--- src/rtl/dmem_arbiter.sv ---
// ---------------------------------------------------------------------------
// dmem_arbiter
// Two-requester arbiter in front of a single-port data memory. It accepts one
// transaction at a time (IDLE -> ACCESS -> RESP), performs a single-cycle
// memory access and returns a response to the requester that owns it.
//
// Build option:
//   DMEM_ARB_RR_EN  defined   -> round-robin on contention (last-grant register)
//                   undefined -> fixed priority, requester 0 wins contention
//
// Parameters:
//   N      address/data width
//   DEPTH  number of valid memory words (word addresses 0..DEPTH-1)
//
// Ports:
//   clk, rst_n    clock, synchronous active-low reset
//   req_valid[2]  request valid per requester
//   req_ready[2]  request accepted (combinational, IDLE only)
//   req_we[2]     write flag per requester
//   req_addr      {addr1, addr0}, N bits each
//   req_wdata     {wdata1, wdata0}, N bits each
//   rsp_valid[2]  response valid to the owning requester
//   rsp_ready[2]  requester takes the response
//   rsp_rdata     read data (shared)
//   rsp_err       out-of-range address error
//   mem_rw        1 = read, 0 = write on next clk edge
//   mem_addr      memory word address
//   mem_wdata     memory write data
//   mem_rdata     combinational memory read data
// ---------------------------------------------------------------------------
module dmem_arbiter #(
    parameter int unsigned N     = 32,
    parameter int unsigned DEPTH = 64
) (
    input  logic           clk,
    input  logic           rst_n,
    input  logic [1:0]     req_valid,
    output logic [1:0]     req_ready,
    input  logic [1:0]     req_we,
    input  logic [2*N-1:0] req_addr,
    input  logic [2*N-1:0] req_wdata,
    output logic [1:0]     rsp_valid,
    input  logic [1:0]     rsp_ready,
    output logic [N-1:0]   rsp_rdata,
    output logic           rsp_err,
    output logic           mem_rw,
    output logic [N-1:0]   mem_addr,
    output logic [N-1:0]   mem_wdata,
    input  logic [N-1:0]   mem_rdata
);

    typedef enum logic [1:0] {
        S_IDLE   = 2'd0,
        S_ACCESS = 2'd1,
        S_RESP   = 2'd2
    } state_t;

    state_t       r_state;
    logic         r_we;
    logic         r_owner;
    logic         r_err;
    logic [N-1:0] r_addr;
    logic [N-1:0] r_wdata;
    logic [N-1:0] r_rdata;
`ifdef DMEM_ARB_RR_EN
    logic         r_last;
`endif

    logic [1:0]   w_grant;
    logic         w_sel;
    logic         w_in_range;
    logic         w_access;

    // Winner selection; a lone requester always wins
    always_comb begin
        w_grant = req_valid;
        if (req_valid == 2'b11) begin
`ifdef DMEM_ARB_RR_EN
            w_grant = r_last ? 2'b01 : 2'b10;
`else
            w_grant = 2'b01;
`endif
        end
    end

    assign w_sel      = w_grant[1];
    // Full-width unsigned compare: large addresses must not alias into range
    assign w_in_range = (r_addr < N'(DEPTH));

    // Transaction FSM and captured request
    always_ff @(posedge clk) begin
        if (!rst_n) begin
            r_state <= S_IDLE;
            r_we    <= 1'b0;
            r_owner <= 1'b0;
            r_err   <= 1'b0;
            r_addr  <= '0;
            r_wdata <= '0;
            r_rdata <= '0;
`ifdef DMEM_ARB_RR_EN
            r_last  <= 1'b1;
`endif
        end else begin
            case (r_state)
                S_IDLE: begin
                    if (|req_valid) begin
                        r_we    <= req_we[w_sel];
                        r_addr  <= w_sel ? req_addr[2*N-1:N]  : req_addr[N-1:0];
                        r_wdata <= w_sel ? req_wdata[2*N-1:N] : req_wdata[N-1:0];
                        r_owner <= w_sel;
`ifdef DMEM_ARB_RR_EN
                        r_last  <= w_sel;
`endif
                        r_state <= S_ACCESS;
                    end
                end
                S_ACCESS: begin
                    r_rdata <= (!r_we && w_in_range) ? mem_rdata : '0;
                    r_err   <= !w_in_range;
                    r_state <= S_RESP;
                end
                S_RESP: begin
                    if (rsp_ready[r_owner]) begin
                        r_state <= S_IDLE;
                    end
                end
                default: r_state <= S_IDLE;
            endcase
        end
    end

    // Outputs are gated by rst_n so a reset cycle never writes memory or
    // presents a response, even before the state register has been cleared
    assign w_access  = rst_n && (r_state == S_ACCESS);

    assign req_ready = (rst_n && (r_state == S_IDLE)) ? w_grant : 2'b00;
    assign rsp_valid = (rst_n && (r_state == S_RESP)) ? (r_owner ? 2'b10 : 2'b01) : 2'b00;
    assign rsp_rdata = rst_n ? r_rdata : '0;
    assign rsp_err   = rst_n & r_err;

    assign mem_rw    = !(w_access && r_we && w_in_range);
    assign mem_addr  = w_access ? r_addr  : '0;
    assign mem_wdata = w_access ? r_wdata : '0;

endmodule

--- config.mk ---
export PLATFORM = ihp-sg13g2
export DESIGN_NAME = dmem_arbiter
export DESIGN_NICKNAME = d
export VERILOG_FILES = /design/src/rtl/dmem_arbiter.sv
export SDC_FILE = /design/constraint.sdc
export NUM_CORES = 1
export LEC_CHECK = 0
export ABC_CLOCK_PERIOD_IN_PS = 3100
export BUFFER_PORTS_ARGS = -buffer_cell sg13g2_buf_2
export CORE_ASPECT_RATIO = 1.5
export CORE_MARGIN = 24
export CORE_UTILIZATION = 54
export DETAILED_ROUTE_END_ITERATION = 12
export GPL_TIMING_DRIVEN = 1
export PLACE_DENSITY = 0.88
export SLEW_MARGIN = 20
export SYNTH_ARGS = -nofsm -noshare
export SYNTH_HDL_FRONTEND = slang
export SYNTH_SLANG_ARGS = --single-unit
--- constraint.sdc ---
create_clock -name clk -period 3.1 [get_ports clk]
set_input_delay 0.155 -clock clk [delete_from_list [all_inputs] [get_ports clk]]
set_output_delay 0.155 -clock clk [all_outputs]
set_load 0.01 [all_outputs]
* After elaboration in Yosys (flattened, before gate mapping) *
Index checks and enable logic that the tools add are counted.

storage, ports and cells
  flip-flop bits (word level) = 101
  memories = 0
  input bits = 168
  output and inout bits = 102
  bits in latches = 0
  bits in writable memories = 0
  memory bits (read-only) = 0

operators by class
  add/sub/neg operators = 0
  div/mod/pow operators = 0
  shift operators = 0
  muxes and demuxes = 17
  reduce and logical (&&, ||, !) cells = 13
  multipliers = 0
  bitwise gates (word level) = 1
  magnitude comparators = 3
  eq/ne operators = 5

operators by type and width
  cell                                                  count
  2-to-1 mux 32 bit                                     6
  < comparator 32 x 7 -> 1 bit (second input constant)  1
  2-to-1 mux 2 bit                                      6
  logical AND 1 bit                                     6
  one-hot mux 2 bit (3 select lines)                    1
  equality test 2 bit (second input constant)           2
  < comparator 1 x 2 -> 1 bit (second input constant)   2
  2-to-1 mux 1 bit                                      4
  inequality test 2 bit (second input constant)         2
  AND reduction 2 bit                                   2
  zero test 1 bit                                       3
  equality test 2 x 1 -> 1 bit (second input constant)  1
  zero test 2 bit                                       1
  OR reduction 2 bit                                    1
  AND 1 bit                                             1

* Depth between registers and ports, before layout *
Gate-level depths: netlist of run 1.

  depth in word-level cells = 5
  depth in mapped cells = 7
  gate-level depth less buffers = 4

* Worst setup path after synthesis of run 1 *
OpenSTA, ideal clock, no wires.

  kind = register to register
  from = reg r_addr[31]
  to = reg r_rdata[23]
  library setup time = 0.127 ns
  data required time = 2.973 ns
  path slack = 2.031 ns
  arrival time = 0.942 ns
  stages on the path, launching flop included = 7
  buffers on the path = 2
  period minus slack after synthesis = 1.069 ns
  cell sequence = dfrbpq_1 > nor4_2 > nand4_1 > or4_1 > buf_8 > buf_16 > o21ai_1

on the way
  cells in the longest elaborated chain, start to end = 3

RTL lines
  element                       RTL line  text
  start, declared               62        logic [N-1:0] r_addr;
  start signal, assigned        108       r_addr <= w_sel ? req_addr[2*N-1:N] : req_addr[N-1:0];
  < comparator 32 x 7 -> 1 bit  88        assign w_in_range = (r_addr < N'(DEPTH));
  logical AND 1 bit             118       r_rdata <= (!r_we && w_in_range) ? mem_rdata : '0;
  2-to-1 mux 32 bit             118
  end signal, assigned          118
  end, declared                 64        logic [N-1:0] r_rdata;

No other way between the ends.
A chain may end at the register's enable or synchronous reset.

* Worst setup path after layout of run 1 *
  from = reg r_state[1]
  to = out mem_addr[30]

on the way
  cells in the longest elaborated chain, start to end = 3

RTL lines
  element                       RTL line  text
  start, declared               58        state_t r_state;
  start signal, assigned        93        r_state <= S_IDLE;
  start signal, assigned        114       r_state <= S_ACCESS;
  start signal, assigned        120       r_state <= S_RESP;
  equality test 2 x 1 -> 1 bit  134       assign w_access = rst_n && (r_state == S_ACCESS);
  logical AND 1 bit             134
  2-to-1 mux 32 bit             142       assign mem_addr = w_access ? r_addr : '0;
  end, declared                 47        output logic [N-1:0] mem_addr,

No other way between the ends.

==> results of run 1 <==
## flip-flops by register name, summed over array words and instances, names as in the netlist
signal	cells
r_we	1
r_err	1
r_state	2
r_rdata	32
r_wdata	32
r_addr	32
r_owner	1
## power groups by stage
stage | registers (mW) | logic (mW) | clock network [mW]
final | 1.90 | 0.403 | 1.16
after global routing | 1.91 | 0.443 | 1.23
after CTS | 1.90 | 0.399 | 1.18
after detailed placement | 1.92 | 0.396 | 0
after global placement | 1.91 | 0.387 | 0
after floorplan | 1.90 | 0.263 | 0
## cells in the mapped netlist
library cell / count
nor2_1: 6
tiehi: 1
nand2b_1: 68
o21ai_1: 34
buf_8: 1
buf_16: 3
and3_1: 2
nor4_2: 3
buf_4: 6
nor3_1: 2
nor4_1: 2
nand3_1: 1
nand2_1: 131
buf_2: 16
and2_1: 99
mux2_1: 66
or2_1: 1
inv_1: 1
buf_1: 28
nand4_1: 1
or4_1: 2
nor2b_1: 3
dfrbpq_1: 101
a21oi_1: 66
## critical path: stages, from the launching register on
cell	delay (ps)
dfrbpq_1	190
nand2b_1	230
nor2_1	230
buf_1	190
buf_1	170
buf_1	170
and2_1	130
buf_2	90
## per-layer routing
metal	vias to the layer above	wire, um	track usage (%)
Metal1	2893	-	-
Metal2	2429	14950	27.09
Metal3	78	12310	16.01
Metal4	0	547	0.1910
Metal5	-	0	0
## kinds of logic after synthesis
group / count (synthesis)
flip-flops: 101
AO/OA/AOI/OAI: 100
AND/OR/NAND/NOR: 321
other: 1
multiplexers: 66
buffers and inverters: 55
## layout make-up
type	count	share of cell area (%)
tie	101	5.141
timing repair buffer	337	20.58
inverter	1	0.03817
multi-input combinational	487	33.87
sequential	101	34.70
clock inverter	11	0.4199
clock buffer	17	5.255
## path summary, 6_finish.rpt
check / start / end / slack (ps) / depth (start not counted)
setup / recovery: r_state[1]$_SDFFE_PN0P_ / mem_addr[30] / 1250 / 7
hold / removal: mem_rdata[5] / r_rdata[5]$_SDFFE_PN0P_ / 40 / 3
setup reg to reg: r_state[1]$_SDFFE_PN0P_ / r_addr[24]$_SDFFE_PN0P_ / 1340 / 8
hold reg to reg: r_wdata[7]$_SDFFE_PN0P_ / r_wdata[7]$_SDFFE_PN0P_ / 300 / 2
==> out/summary.md, run 1 <==
The initial core utilization is 55.36%, and the die span in y is 217.9 um. The number of instances in the synthesized netlist is 644, and the later-pin clock latency in the skew report is 290 ps. The first routing iteration left 284 violations.

The number of antenna violations at the first check in global routing came out at 0. The last weighted congestion value of the routability-driven placer came out at 0.6279. The logs give 1 for the max-fanout violation count and 0.004948 mm2 for the register cell area after layout.

The logs give 0 for the final hold violation count and 0.01426 mm2 for the design area. The first detailed-routing pass took 4 iterations. The clock network fraction of total power was 33.5%; the fill cell instance count of the final layout was 867.

For this run, design rule violations remaining after detail routing come to 0. The class of the most critical hold timing path was input port to flip-flop. By area, the combinational part of the netlist is dominated by simple AND/OR/NAND/NOR gates. TritonCTS built the clock tree.

The mux contribution to synthesized area is 11.53%, and the number of global-route vias before repair is 5616. After clock tree synthesis, the flow added hold-fix buffers numbering 0. The synthesized netlist devotes 8.735% of its cell area to compound gates.

The residual overflow from global routing is 0, and the horizontal extent of the die is 161.2 um. Global routing used 10.52% of the available tracks. The run gives 0 as the number of failing setup endpoints in the final timing report. For the number of distinct library cell variants in the gate-level netlist after synthesis, the log shows 24. The synthesized design spends more area on one cell type than any other, namely dfrbpq_1. The cell area that synthesis handed to floorplanning was 0.01039 mm2. In the routed layout, each cell is associated on average with a via count of 5.118. The final critical path takes up 59.72% of the cycle.

The average instance in the mapped netlist occupies 16.13 um2. Most common cell after layout, fill and taps aside: buf_2. Sequential cells account for 54.8% of the total power. 270 I/O pins were placed. The final reports fail on fanout limit. For this design the static power due to leakage is 374.5 nW. After detailed placement, the total cell area comes to 0.01345 mm2. After detailed routing, the average wire length per cell comes to 26.35 um. During tapcell insertion the tool placed 0 well taps. Timing would allow up to 0.5401 GHz. The kind of critical path was flip-flop to primary output. Gates resized during post-CTS repair numbered 0. The worst hold margin was 35.24 ps; the core region area was 0.01876 mm2. Counting the buffers created by CTS gives 17.

The tools report the kind of end point of the critical path as a primary output. The logs give 2.856 mW for the internal power contribution and 0.6102 mW for the switching power summed over all nets. Across the VDD grid, the largest voltage drop is 4.394 mV. The number of warnings issued by yosys came out at 1. The post-placement worst setup slack was 1389 ps; the power density over the cells was 243.1 mW/mm2. For this run, the register share of the synthesized area comes to 47.64%. Combinational logic burns 11.6% of the power. Die area: 0.03513 mm2. The count of standard-cell rows is 44, and the non-filler instance count after layout is 1055. In this run the worst path has a maximum fanout of 8.

The first-pass GRT wire length was 40820 um; the count of buffers inserted at the top-level ports was 269. Setup repair after global routing left no endpoint under its margin. In the post-synthesis netlist, the biggest area contributors are dfrbpq_1 (48%), mux2_1 (12%), nand2_1 (9.2%), and2_1 (8.6%), nand2b_1 (5.9%). The flow ran to the end, but the final reports show violations. In this run the tightest slew margin relative to its limit is 86.92%. The routed layout has 5400 vias. The area growth from synthesis to layout is 37.30%. Entering global routing, the biggest net connects 17 pins. The endpoint required time on the critical path is 2940 ps. The post-route netlist has 27.39% of its cells at a drive strength greater than 1. Summing the areas of all and, or, nand and nor instances in the mapped netlist gives 26.24% of the synthesized area. After clock tree synthesis, the setup repair step added 0 buffers. The maximum level of the CTS H-tree was 4.

For the worst setup path, the data arrival time is 1700 ps. The tools report the startpoint type of the worst setup path as a flip-flop. Clock-pin slew of the registers on the worst-case setup and hold paths: 30 ps. The switching share of power works out to 17.60%. The library cell used as clock root buffer was buf_8. The clock skew after layout is 2.739 ps, and the time the worst path needs with I/O delays and setup is 1851 ps. For the final max-slew violation count, the log shows 0.

In this run, placement finished with an instance count of 1027. Once detail routing completed, the nets flagged for antenna violations numbered 0. The net total in the final layout was 1214; the clock tree buffer depth was 2.

The area taken by multi-input logic gates was 0.004830 mm2; the aggregate negative setup slack was 0 ps. Cells fill 76.01% of the core in the end. The final wirelength was 27800 um; the final HPWL from detailed placement was 23440 um.

The top cell type's share of synthesized area was 47.64%; the final worst slack was 1249 ps. The number of flip-flops and latches in the synthesized netlist works out to 101. The xor-xnor portion of the synthesized cell area is 0%, and the transition time of the tightest slew-check pin is 327.9 ps.

The number of antenna diodes in the final layout is 0. Max-cap violations in this run came to 0. CTS saw 101 sinks. Power comes to 3.466 mW.

The library cells used most frequently in the layout, excluding fill and tap cells, are buf_2 (269), nand2_1 (131), dfrbpq_1 (101), tiehi (101), and2_1 (99).
Note: power is estimated with default switching activity, not from simulation.
==> run 2: changes to the inputs <==
ABC_CLOCK_PERIOD_IN_PS = 1800   (was 3100)
CORE_UTILIZATION = 50   (was 54)
PLACE_DENSITY = 0.83   (was 0.88)
clock period = 1.8 ns   (was 3.1 ns; I/O delays follow)
==> out/summary.md, run 2 (synthesis results as in run 1) <==
The dominant cell type by count on the critical path was buf_2 (was buf_1). Power density over the cells: 404.8 mW/mm2 (was 243.1 mW/mm2). The count of standard-cell rows is 46 (was 44), and the design area is 0.01488 mm2 (was 0.01426 mm2). The residual overflow from global routing is 0 (unchanged), and the die area is 0.03720 mm2 (was 0.03513 mm2). The library cell used as clock root buffer was buf_8 (unchanged). The tools report the residual DRC count as 0 (unchanged).

For this run, the top clock speed supported by timing is 0.6391 GHz. The run gives 0 (unchanged) as the number of antenna violations at the first check in global routing. The tools report the net total in the final layout as 1256 (was 1214).

The layer with the highest usage was Metal2 (unchanged). The share of final-layout standard cells stronger than drive strength 1 is 26.98% (was 27.39%). Worst supply voltage drop on vdd: 17.15 mV (was 4.394 mV). The tools report the number of tap instances as 0 (unchanged).

Final HPWL from detailed placement: 22680 um (was 23440 um). TritonCTS built the clock tree. The later-pin clock latency in the skew report was 300 ps (was 290 ps); the fraction of Metal4 tracks used by global routing was 0% (was 0.1910%). The tools report the number of buffers created by CTS as 17 (unchanged).

The kind of end point of the critical path is a primary output (unchanged). The highest cell delay on the worst timing path was 270 ps (was 230 ps). Leading cell types in the layout, fill and taps excluded: buf_2 (275), nand2_1 (131), dfrbpq_1 (101), tiehi (101), and2_1 (99) (was buf_2 (269), nand2_1 (131), dfrbpq_1 (101), tiehi (101), and2_1 (99)).

The transition time of the tightest slew-check pin is 417.6 ps (was 327.9 ps). The worst hold margin is 82.68 ps (was 35.24 ps). The logs give 25.36% (was 27.09%) for the Metal2 usage in global routing and 72.78% (was 76.01%) for the share of the core filled with cells in the final layout. The vias per cell works out to 5.054 (was 5.118). The die span in y is 224.5 um (was 217.9 um). The count of routing violations after the opening detailed-route iteration is 273 (was 284), and the clock skew after layout is 8.604 ps (was 2.739 ps). For the number of global-route vias before repair, the log shows 5758 (was 5616). The tools report the final max-slew violation count as 0 (unchanged). The final hold violation count was 0 (unchanged); the cell leakage power was 455.1 nW (was 374.5 nW).

The tools report the number of antenna-violating nets in the routed design as 0 (unchanged). The kind of critical path is flip-flop to primary output (unchanged). The maximum level of the CTS H-tree is 4 (unchanged), and the final antenna diode count is 0 (unchanged). The time the worst path needs with I/O delays and setup works out to 1565 ps.

The core region area is 0.02045 mm2 (was 0.01876 mm2). Violations in the final reports: fanout limit (unchanged). Largest registers: r_addr x32, r_rdata x32, r_wdata x32 (unchanged).

The run gives 0.01355 mm2 (was 0.01345 mm2) as the post-placement cell area. The most common cell after layout, fill and taps aside was buf_2 (unchanged). The routed length per instance was 25.04 um (was 26.35 um); the count of max-cap constraint violations was 0 (unchanged).

For the clock tree buffer depth, the log shows 2 (unchanged). Count of cells resized by post-cts repair: 0 (unchanged). The aggregate negative setup slack came out at 0 ps (unchanged).

The class of the most critical hold timing path was input port to flip-flop (unchanged). Pin count of the biggest net entering global routing: 17 (unchanged). The clock-pin slew of the registers on the worst-case setup and hold paths is 30 ps (about the same), and the number of clock sinks is 101 (unchanged).

Final wirelength: 27460 um (was 27800 um). The logs give 270 (unchanged) for the number of placed I/O pins and 1 (unchanged) for the max-fanout violation count. The run gives 41140 um (was 40820 um) as the first-pass GRT wire length. For the number of vias after detailed routing, the log shows 5544 (was 5400). The post-CTS repair timing setup buffer count is 0 (unchanged). Series of cell instances along the critical path: nand2b_1, nor2_1, buf_2, buf_1, and2_1, buf_2 (was nand2b_1, nor2_1, buf_1, buf_1, buf_1, and2_1, buf_2). The endpoint required time on the critical path was 1710 ps (was 2940 ps).

The run finished, with violations left. The tools report the Metal3 usage in global routing as 14.75% (was 16.01%). Setup repair after global routing left no endpoint under its margin. Horizontal extent of the die: 165.7 um (was 161.2 um).

The final period utilization is 86.93%. The last weighted congestion value of the routability-driven placer is 0.6071 (was 0.6279). The area growth from synthesis to layout was 43.29% (was 37.30%); the overall track demand over capacity in global routing was 9.726% (was 10.52%). The largest fanout of any net on the critical path is 8 (unchanged), and the number of failing setup endpoints in the final timing report is 0 (unchanged). The run gives 32 (was 0) as the number of buffers inserted for hold repair after clock tree synthesis. The startpoint type of the worst setup path is a flip-flop (unchanged). The highest-delay cell along the critical path is nor2_1 (was nand2b_1). The count of buffers inserted at the top-level ports works out to 269 (unchanged). The headroom to the max-slew limit was 83.34% (was 86.92%). The initial core utilization is 50.79% (was 55.36%), and the first-pass detailed-route iteration total is 4 (unchanged).

The logs give 958 (was 867) for the fill cell instance count of the final layout and 1470 ps (was 1700 ps) for the arrival time reported for the critical path endpoint.
run 2: cell types whose count changed in the layout (fill, tap and decap cells not counted), sizes merged:
cell / delta
dlygate4sd3: +32
buf: +10
run 2: layout make-up:
class / count / area, um2 / area share (%)
flip-flops and latches: 101 / 4948 / 33.25
tie cells: 101 / 733.0 / 4.926
repair buffers: 379 / 3556 / 23.90
clock inverters: 11 / 59.88 / 0.4023
multi-input cells: 487 / 4830 / 32.46
clock buffers: 17 / 749.3 / 5.035
inverters: 1 / 5.443 / 0.03658
run 2: final timing paths:
check | from | endpoint | slack, ps | cells past startpoint
setup / recovery | r_state[1]$_SDFFE_PN0P_ | mem_wdata[19] | 240 | 6
hold / removal | req_addr[8] | r_addr[8]$_SDFFE_PN0P_ | 80 | 4
hold reg to reg | r_wdata[20]$_SDFFE_PN0P_ | r_wdata[20]$_SDFFE_PN0P_ | 300 | 2
setup reg to reg | r_state[1]$_SDFFE_PN0P_ | r_wdata[14]$_SDFFE_PN0P_ | 490 | 6
run 2: metal layers:
layer,up-vias,wire length [um]
Metal3,69,11910
Metal4,0,337
Metal1,2987,-
Metal2,2488,15210
Metal5,-,0
run 2: power breakdown:
group	internal (mW)	switching, mW
clock	1.35	0.657
combinational	0.409	0.342
sequential	3.21	0.0554
run 2: through the flow:
stage / setup WS, ps / total power, mW / instances
floorplan: 731.0 / 3.729 / 744
global placement: 422.0 / 3.981 / 1037
detailed placement: 444.2 / 3.996 / 1037
CTS: 180.0 / 6.058 / 1097
global route: 69.48 / 6.221 / 1097
finish: 235.2 / 6.024 / 1097
run 2: worst max-delay path: cells and delay by family (launching register included):
family / cells / cell delay (ps)
buffers and inverters: 3 / 500
DFF: 1 / 190
and+or+nand+nor: 3 / 500
